<file path="config.mk">
export PLATFORM = asap7
export DESIGN_NAME = arb_2x1_flat
export DESIGN_NICKNAME = d
export VERILOG_FILES = /design/src/rtl/arb_2x1_if.sv /design/src/rtl/arb_2x1.sv /design/src/flat_wrapper.sv
export SDC_FILE = /design/constraint.sdc
export NUM_CORES = 1
export LEC_CHECK = 0
export CORE_AREA = 2 2 9.7 9.9
export CORNER = BC
export DETAILED_ROUTE_END_ITERATION = 10
export DIE_AREA = 0 0 11.7 11.9
export DONT_BUFFER_PORTS = 1
export PLACE_DENSITY = 0.56
export SLEW_MARGIN = 20
export SYNTH_ARGS = -nofsm -noshare
export SYNTH_HDL_FRONTEND = slang
export SYNTH_SLANG_ARGS = --single-unit
export TNS_END_PERCENT = 20
</file>
<file path="constraint.sdc">
# times in ps, capacitances in fF
create_clock -name clk -period 160 [get_ports clk]
set_input_delay 8 -clock clk [delete_from_list [all_inputs] [get_ports clk]]
set_output_delay 8 -clock clk [all_outputs]
set_load 5 [all_outputs]
</file>
<file path="src/rtl/arb_2x1_if.sv">
// Handshake bundle for the 2:1 round-robin arbiter: two producer channels in, one consumer channel out.
interface arb_2x1_if #(
    parameter int unsigned WIDTH = 8
);
    logic             a1_valid;
    logic [WIDTH-1:0] a1_data;
    logic             a1_ready;
    logic             a2_valid;
    logic [WIDTH-1:0] a2_data;
    logic             a2_ready;
    logic             out_valid;
    logic [WIDTH-1:0] out_data;
    logic             out_ready;

    modport slave (
        input  a1_valid, a1_data, a2_valid, a2_data, out_ready,
        output a1_ready, a2_ready, out_valid, out_data
    );

    modport master (
        output a1_valid, a1_data, a2_valid, a2_data, out_ready,
        input  a1_ready, a2_ready, out_valid, out_data
    );
endinterface

</file>
<file path="src/rtl/arb_2x1.sv">
// 2:1 round-robin arbiter feeding a single registered output stage (EMPTY/FULL),
// with a wrapping count of words delivered downstream.
module arb_2x1 #(
    parameter int unsigned WIDTH = 8
) (
    input  logic           clk,
    input  logic           rst_n,
    arb_2x1_if.slave       bus,
    output logic           s,
    output logic [15:0]    xfer_cnt
);
    typedef enum logic {EMPTY, FULL} state_t;

    state_t           state, state_next;
    logic [WIDTH-1:0] data_q;
    logic             last1_q;
    logic             load_ok;
    logic             grant1;
    logic             grant2;
    logic             take1;
    logic             take2;
    logic             deliver;

    always_ff @(posedge clk or negedge rst_n) begin
        if (!rst_n) state <= EMPTY;
        else        state <= state_next;
    end

    always_comb begin
        state_next = state;
        case (state)
            EMPTY: if (take1 || take2) state_next = FULL;
            FULL:  if (bus.out_ready && !(take1 || take2)) state_next = EMPTY;
            default: state_next = EMPTY;
        endcase
    end

    // Readies are gated by rst_n so nothing is offered while reset is asserted.
    always_comb begin
        load_ok      = (state == EMPTY) || bus.out_ready;
        grant1       = bus.a1_valid && (!bus.a2_valid || !last1_q);
        grant2       = bus.a2_valid && (!bus.a1_valid ||  last1_q);
        bus.a1_ready = rst_n && load_ok && grant1;
        bus.a2_ready = rst_n && load_ok && grant2;
        take1        = bus.a1_ready;
        take2        = bus.a2_ready;
        deliver      = (state == FULL) && bus.out_ready;
        bus.out_valid = (state == FULL);
        bus.out_data  = data_q;
    end

    always_ff @(posedge clk or negedge rst_n) begin
        if (!rst_n) begin
            data_q  <= '0;
            s       <= 1'b0;
            last1_q <= 1'b0;
        end else if (take1) begin
            data_q  <= bus.a1_data;
            s       <= 1'b1;
            last1_q <= 1'b1;
        end else if (take2) begin
            data_q  <= bus.a2_data;
            s       <= 1'b0;
            last1_q <= 1'b0;
        end
    end

    always_ff @(posedge clk or negedge rst_n) begin
        if (!rst_n)       xfer_cnt <= '0;
        else if (deliver) xfer_cnt <= xfer_cnt + 16'd1;
    end
endmodule

</file>
<file path="src/flat_wrapper.sv">
// flat-port wrapper written by rule: the top's interface ports become plain ports
module arb_2x1_flat 
#(
    parameter int unsigned WIDTH = 8
)
  (clk, rst_n, s, xfer_cnt, bus_a1_valid, bus_a1_data, bus_a2_valid, bus_a2_data, bus_out_ready, bus_a1_ready, bus_a2_ready, bus_out_valid, bus_out_data);
  arb_2x1_if #(.WIDTH(WIDTH)) bus_i ();
  input  logic clk;
  input  logic rst_n;
  output logic s;
  output logic [15:0] xfer_cnt;
  input wire logic [$bits(bus_i.a1_valid)-1:0] bus_a1_valid;
  input wire logic [$bits(bus_i.a1_data)-1:0] bus_a1_data;
  input wire logic [$bits(bus_i.a2_valid)-1:0] bus_a2_valid;
  input wire logic [$bits(bus_i.a2_data)-1:0] bus_a2_data;
  input wire logic [$bits(bus_i.out_ready)-1:0] bus_out_ready;
  output wire logic [$bits(bus_i.a1_ready)-1:0] bus_a1_ready;
  output wire logic [$bits(bus_i.a2_ready)-1:0] bus_a2_ready;
  output wire logic [$bits(bus_i.out_valid)-1:0] bus_out_valid;
  output wire logic [$bits(bus_i.out_data)-1:0] bus_out_data;
  assign bus_i.a1_valid = bus_a1_valid;
  assign bus_i.a1_data = bus_a1_data;
  assign bus_i.a2_valid = bus_a2_valid;
  assign bus_i.a2_data = bus_a2_data;
  assign bus_i.out_ready = bus_out_ready;
  assign bus_a1_ready = bus_i.a1_ready;
  assign bus_a2_ready = bus_i.a2_ready;
  assign bus_out_valid = bus_i.out_valid;
  assign bus_out_data = bus_i.out_data;
  arb_2x1 #(.WIDTH(WIDTH)) u_core (.clk(clk), .rst_n(rst_n), .bus(bus_i), .s(s), .xfer_cnt(xfer_cnt));
endmodule
</file>
# Word-level counts from Yosys, hierarchy flattened
# Cells that the tools add are included.
[word_totals]
ff_bits = 26
latchBits = 0
ramBits = 0
romBits = 0
in_bits = 21
out_inout_bits = 28
elab_cells = 29
memories = 0
[op_classes]
n_addsub = 1
multipliers = 0
n_div = 0
magnitude_cmp = 0
eq_ne = 0
n_shift = 0
muxes = 7
bitwise_logic = 1
n_reduce_logical = 16
[op_table]
columns = ["cell", "count"]
rows = [
  ["adder 16 x 1 -> 16 bit (second input constant)", 1],
  ["2-to-1 mux 8 bit", 2],
  ["logical AND 1 bit", 7],
  ["zero test 1 bit", 4],
  ["logical OR 1 bit", 4],
  ["2-to-1 mux 1 bit", 4],
  ["one-hot mux 1 bit (2 select lines)", 1],
  ["nonzero test 2 bit", 1],
  ["NOT 1 bit", 1],
]

# Depth between registers and ports, before layout
# Gate-level depths: netlist (run 1).
[depth]
word_depth = 9
ltp_mapped = 7
depth_no_buf = 5

# Worst setup path before layout (run 1)
# OpenSTA, ideal clock, no wires.
[synth_timing]
path_type = "reg2reg"
startpoint = "register u_core.xfer_cnt[2]"
endpoint = "register u_core.xfer_cnt[13]"
setup_ps = 14.7
arrival_time_ps = 157.6
t_required_ps = 145.3
setup_slack_ps = -12.3
stages_incl_launch_ff = 5
n_path_buf = 0
period_less_slack_ps = 172.3
cell_sequence = "DFFASRHQNx1 OR2x2 OR4x2 OR5x1 XNOR2x2"
[synth_via]
elab_chain_len = 1
[synth_rtl]
columns = ["element", "line", "text"]
rows = [
  ["start, declared", "arb_2x1.sv:10", "output logic [15:0] xfer_cnt"],
  ["start signal, assigned", "arb_2x1.sv:70", "else if (deliver) xfer_cnt <= xfer_cnt + 16'd1;"],
  ["adder 16 x 1 -> 16 bit", "arb_2x1.sv:70", ""],
]
# No other way between the ends.
# A chain may end at the register's enable or synchronous reset.

# Worst setup path after layout (run 1)
[layout_timing]
startpoint = "register u_core.state, in the netlist u_core.bus.out_valid"
endpoint = "output port bus_a2_ready"
[layout_via]
elab_chain_len = 4
[layout_rtl]
columns = ["element", "line", "text"]
rows = [
  ["start, declared", "arb_2x1.sv:14", "state_t state, state_next;"],
  ["start signal, assigned", "arb_2x1.sv:26", "else state <= state_next;"],
  ["NOT 1 bit", "arb_2x1.sv:40", "load_ok = (state == EMPTY) || bus.out_ready;"],
  ["logical OR 1 bit", "arb_2x1.sv:40", ""],
  ["logical AND 1 bit (2 in a row)", "arb_2x1.sv:44", "bus.a2_ready = rst_n && load_ok && grant2;"],
  ["end, declared", "flat_wrapper.sv:18", "output wire logic [$bits(bus_i.a2_ready)-1:0] bus_a2_ready;"],
]
# No other way between the ends.

==> impl_metrics.csv, run 1 <==
group,metric,value,unit
die,placementRows,28,
yosys,synth_seq_area_share,0.492,
placement,gp_congestion,0.543,
yosys,synth_area,20.0,um2
timing,worstMarginPinSlew,87.1,ps
final_layout,final_common_cell,"BUFx2",
yosys,yosysTopAreaCell,"DFFASRHQNx1",
timing,rsz0062_at_grt,"yes",
pwr,pwr-share-comb,0.528,
timing,min_period,180,ps
routing,drtAntennaViolNets,0,
pwr,intPower,562,uW
yosys,synth.area.top_cells,"DFFASRHQNx1 (49%), XNOR2x2 (9.6%), INVx1 (6.3%)",
grt,grt_max_degree,27,
yosys,synthAdderAreaFrac,0,
die,die_y,11.9,um
yosys,syn_inst,130,
timing,setup_slack,-20.4,ps
clocking,htreeDepth,1,
timing,drv_slew,0,
critical_path,critical_path_arrival,172,ps
critical_path,crit_type,"reg2out",
die,start_util,0.348,
timing,slew_headroom,0.728,
routing,drt-total-wl,532,um
final_layout,fin_nets,262,
routing,m4WireLength,48,um
yosys,synth_xor_area_frac,0.122,
yosys,synth_comb_area_leader,"compound AO/OA/AOI/OAI gates",
yosys,yosysWarnings,1,
timing,finClkSkew,3.91,ps
critical_path,required,152,ps
grt,grt_usage,0.0468,
die,dieArea,139,um2
routing,wire_per_inst,1.80,um
timing,hold_viol_final,2,
routing,drt_pass1_iterations,2,
routing,via_per_inst,5.47,
routing,wl_m2,180,um
outcome,violations,"negative hold slack, negative setup slack",
critical_path,rrSetupSlack,-11,ps
pwr,pwr-share-clk,0.101,
clocking,clock_path_buffers,2,
pwr,leakagePower,15.3,nW
final_layout,post-route-util,0.519,
pwr,p_seq_frac,0.371,
yosys,syn_avg_cell_area,0.154,um2
yosys,synth_seq_cells,26,
placement,io_buffers,0,
timing,whs,-37.8,ps
grt,grt_first_pass_wirelength,823,um
final_layout,finalNonFillerCells,295,
clocking,clkTransAtPathRegs,31,ps
routing,route.detailed.drc,0,
clocking,cts_tree,"done",
routing,vias,1615,
clocking,cts_sinks,26,
placement,dp_cells,228,
clocking,cts_hold_buf,55,
pwr,power_density,31900,nW/um2
die,die_x,11.7,um
flow_run,drv_cap,0,
timing,fmax,5540,MHz
worst_hold_path,hold_path_class,"in2reg",
critical_path,worstPathMaxFanout,2,
clocking,insertion_delay,36,ps
critical_path,start_kind,"flop",
clocking,cts_root_buf,"BUFx2",
critical_path,cp-end-kind,"primary output",
grt,grt_pass1_vias,1663,
yosys,yosys.area_share.simple,0.139,
clocking,cts_buffers,3,
final_layout,most-common-layout-cells,"BUFx2 (58), INVx1 (28), DFFASRHQNx1 (26), TIEHIx1 (26), BUFx3 (21)",
final_layout,synthToLayoutAreaGrowth,49.1,%
yosys,synth_top_area_frac,0.492,
placement,post-dp-hpwl,354,um
final_layout,antenna_cells,0,
pwr,p_sw,390,uW
timing,tns,-187,ps
die,io_pins,49,
timing,finalSetupViolCount,22,
pwr,ir_drop,5840,uV
timing,period_share,1.13,
pwr,switching_share,0.410,
grt,grt_overflow_total,0,
yosys,synth_compound_area_frac,0.153,
outcome,status,"complete, but fails checks",
die,core,57.6,um2
routing,drtIter0Drc,33,
final_layout,drive_gt1_frac,0.469,
yosys,synth.distinct_cells,25,
routing,wl_m3,244,um
per-stage QoR:
stage,worst slack (ps),area [um2],power [mW]
final,-20.4,29.9,0.952
after global routing,-26.2,29.9,0.987
after CTS,-22.5,29.5,0.945
after detailed placement,-9.94,24.4,0.799
after global placement,-8.08,24.4,0.794
after floorplan,-11.8,21.1,0.682
worst max-delay path: stages, from the launching register on:
cell         delay (ps)
DFFASRHQNx1          48
BUFx3                18
BUFx6f               12
OA21x2               15
OA211x2              27
BUFx6f               15
registers in the layout (all words and copies together) (netlist names):
signal / flops
u_core.xfer_cnt: 16
u_core.bus.out_data: 8
u_core.bus.out_valid: 1
u_core.last1_q: 1
synth_stat cells:
library cell / count
INVx1: 29
OR5x1: 5
OR2x2: 3
AO21x1: 2
BUFx3: 1
BUFx2: 2
AND2x2: 1
NOR2x1: 2
DFFASRHQNx1: 26
AOI21x1: 8
OA21x2: 1
OAI21x1: 3
AOI22x1: 8
OR4x2: 1
BUFx4f: 1
OR4x1: 5
NAND2x1: 8
AO211x2: 1
XNOR2x2: 12
OR3x1: 4
BUFx6f: 1
XNOR2x1: 3
TIEHIx1: 1
OA211x2: 1
INVx3: 1
final cells by class:
type / instances / area (um2)
flip-flops and latches: 26 / 9.86
inverters: 30 / 1.37
fillers: 316 / 27.7
clock buffers: 3 / 0.219
well taps: 56 / 1.63
multi-input cells: 68 / 8.37
repair buffers: 86 / 7.30
tie cells: 26 / 1.14
power by group through the flow:
stage | registers [mW] | logic [mW] | clock network, mW
final | 0.354 | 0.503 | 0.0960
after floorplan | 0.374 | 0.309 | 0
after CTS | 0.354 | 0.493 | 0.0987
after detailed placement | 0.361 | 0.438 | 0
after global routing | 0.357 | 0.526 | 0.103
after global placement | 0.359 | 0.435 | 0
path summary, 6_finish.rpt:
kind	start	endpoint	cells past startpoint
worst max-delay path	u_core.bus.out_valid	bus_a2_ready	5
worst min-delay path	bus_out_ready	u_core.bus.out_valid	1
worst max register to register	u_core.bus.out_valid	u_core.bus.out_data[1]	8
worst min register to register	u_core.bus.out_data[4]	u_core.bus.out_data[4]	1
max in group asynchronous	rst_n	u_core.xfer_cnt[2]	3
min in group asynchronous	rst_n	u_core.bus.out_data[6]	3
layer usage:
metal  global-route usage  up-vias  part of all wire
M7                      0        -                 0
M6                      0        0                 0
M5                 0.0264        0              0.11
M4                 0.0192       41             0.090
M3                 0.0944       94              0.46
M2                 0.0891      873              0.34
M1                      -      607                 -
logic make-up after synthesis:
| family | Yosys count |
|---|---|
| AO/OA/AOI/OAI | 24 |
| XOR/XNOR | 15 |
| buffers and inverters | 35 |
| flip-flops | 26 |
| other | 1 |
| AND/OR/NAND/NOR | 29 |
repair_timing:
action,4_1_cts,5_1_grt
gates resized for setup,12,2
setup endpoints to repair,12,24
pin swaps,10,7
hold endpoints to repair,38,2
setup buffers,5,4
No activity file was read; power rests on OpenSTA's default activity.
==> inputs of run 2 (changes only) <==
--- a/config.mk
+++ b/config.mk
@@ -10,7 +10,7 @@
 export DETAILED_ROUTE_END_ITERATION = 10
 export DIE_AREA = 0 0 11.7 11.9
 export DONT_BUFFER_PORTS = 1
-export PLACE_DENSITY = 0.56
+export PLACE_DENSITY = 0.55
 export SLEW_MARGIN = 20
 export SYNTH_ARGS = -nofsm -noshare
 export SYNTH_HDL_FRONTEND = slang
==> constraint.sdc (replaced) <==
# times in ps, capacitances in fF
create_clock -name clk -period 210 [get_ports clk]
set_input_delay 10.5 -clock clk [delete_from_list [all_inputs] [get_ports clk]]
set_output_delay 10.5 -clock clk [all_outputs]
set_load 5 [all_outputs]
==> run 2 against run 1 <==
Net effect:
- the flow now finishes without violations
- critical endpoint is now bus_a1_ready
- final area down 7.8%
- final cell count down 6.1%
- routed wire length down 4.7%
- combinational power down 43%
- sequential cell count unchanged
==> impl_metrics.csv, run 2 (same netlist as run 1, synthesis figures left out) <==
group,metric,value,unit
clocking,htreeDepth,1,
final_layout,drive_gt1_frac,0.416,
pwr,power_density,24000,nW/um2
routing,drtAntennaViolNets,0,
grt,grt_overflow_total,0,
grt,grt_usage,0.0440,
clocking,clock_path_buffers,2,
routing,drtIter0Drc,21,
clocking,cts_sinks,26,
routing,drt_pass1_iterations,3,
clocking,cts_tree,"done",
worst_hold_path,hold_path_class,"in2reg",
timing,tns,0,ps
die,core,57.6,um2
final_layout,top_register,"u_core.xfer_cnt",
pwr,switching_share,0.441,
clocking,cts_buffers,3,
critical_path,worstPathMaxFanout,9,
final_layout,multi_input_area,8.31,um2
pwr,power,660,uW
worst_hold_path,whs_path_depth,4,
final_layout,synthToLayoutAreaGrowth,37.5,%
final_layout,nFillCells,290,
placement,gp_congestion,0.531,
final_layout,fin_nets,243,
timing,worstMarginPinSlew,60.4,ps
final_layout,seq_area,9.86,um2
final_layout,finish.instance_area,27.6,um2
critical_path,start_kind,"flop",
outcome,status,"complete, no violations",
final_layout,most-common-layout-cells,"BUFx2 (62), INVx1 (29), DFFASRHQNx1 (26), TIEHIx1 (26), XNOR2x2 (12)",
routing,wire_per_inst,1.83,um
routing,vias,1537,
final_layout,largest_reg_flops,16,
timing,slew_headroom,0.811,
placement,place_area,22.4,um2
worst_hold_path,holdPathEnd,"u_core.bus.out_valid",
timing,fmax,5240,MHz
die,io_pins,49,
timing,finalSetupViolCount,0,
critical_path,required,200,ps
timing,hold_viol_final,0,
die,die_x,11.7,um
critical_path,rrSetupSlack,22,ps
pwr,pwr-share-comb,0.436,
timing,whs,2.85,ps
critical_path,cp-end-kind,"primary output",
clocking,clkTransAtPathRegs,33,ps
die,placementRows,28,
routing,via_per_inst,5.55,
die,die_y,11.9,um
placement,io_buffers,0,
flow_run,drv_cap,0,
pwr,ir_drop,4370,uV
routing,route.detailed.drc,0,
placement,post-dp-hpwl,331,um
grt,grt_max_degree,18,
critical_path,critical_path_arrival,180,ps
clocking,insertion_delay,39,ps
critical_path,regToRegStartpoint,"u_core.bus.out_valid",
timing,drv_slew,0,
worst_hold_path,min_from,"bus_out_ready",
timing,period_share,0.909,
routing,drt-total-wl,507,um
pwr,intPower,369,uW
timing,rsz0062_at_grt,"no",
critical_path,r2r_cells,6,
die,dieArea,139,um2
pwr,p_sw,291,uW
pwr,leakagePower,12.8,nW
critical_path,crit_type,"reg2out",
pwr,p_seq_frac,0.437,
timing,finClkSkew,4.06,ps
grt,grt_first_pass_wirelength,763,um
critical_path,timing.rr.end,"u_core.bus.out_data[2]",
pwr,pwr-share-clk,0.127,
final_layout,antenna_cells,0,
final_layout,final_common_cell,"BUFx2",
grt,grt_pass1_vias,1444,
clocking,cts_root_buf,"BUFx2",
timing,min_period,191,ps
die,start_util,0.348,
## run 2: cell types whose count changed in the layout (fill, tap and decap cells not counted), sizes merged
cell / before / now
BUF: 89 / 70
INV: 30 / 31
## run 2: worst max path at each step
stage,start,depth (start not counted),endpoint,slack (ps)
after detailed placement,u_core.last1_q,5,u_core.bus.out_data[5],25
after floorplan,u_core.xfer_cnt[2],4,u_core.xfer_cnt[13],38
final,u_core.bus.out_valid,3,bus_a1_ready,19
after global routing,u_core.last1_q,3,bus_a1_ready,11
after CTS,u_core.last1_q,3,bus_a1_ready,2
after global placement,u_core.last1_q,5,u_core.bus.out_data[5],28
## run 2: power groups by stage
stage / clock network [mW] / logic, mW / registers [mW]
2_1_floorplan: 0 / 0.235 / 0.285
3_3_place_gp: 0 / 0.245 / 0.292
3_5_place_dp: 0 / 0.248 / 0.294
4_1_cts: 0.0854 / 0.284 / 0.288
5_1_grt: 0.0911 / 0.300 / 0.293
6_report: 0.0839 / 0.288 / 0.288
## run 2: per-stage QoR
stage | util | worst slack, ps | instances
2_1_floorplan | - | 37.7 | 155
3_3_place_gp | 0.389 | 28.1 | 207
3_5_place_dp | 0.389 | 25.2 | 207
4_1_cts | 0.468 | 2.40 | 270
5_1_grt | 0.479 | 10.7 | 277
6_report | 0.479 | 19.0 | 277
## run 2: routing by layer
layer | vias up | global-route usage | wire, um | part of all wire
M6 | 0 | 0 | 0 | 0
M7 | - | 0 | 0 | 0
M3 | 96 | 0.0871 | 235 | 0.46
M1 | 570 | - | - | -
M4 | 32 | 0.0190 | 46 | 0.091
M2 | 837 | 0.0906 | 183 | 0.36
M5 | 2 | 0.0183 | 41 | 0.081
## run 2: worst max-delay path, cell delays in order, from the launching register on
cell and delay [ps]:
DFFASRHQNx1 65, OAI21x1 20, AO211x2 31, INVx3 22
## run 2: area by class of cell
class,instances,area share
tap,56,0.0592
clock buffer,3,0.00793
timing repair buffer,67,0.181
tie,26,0.0412
multi-input combinational,68,0.301
sequential,26,0.357
clock inverter,1,0.00264
inverter,30,0.0487
## run 2: what timing repair did
action                                 in CTS  in global routing
setup endpoints to repair                   0                  1
gates resized for setup                     0                  0
endpoints found under the hold margin      38                  0
setup buffers                               0                  7
hold buffers                               59                  0
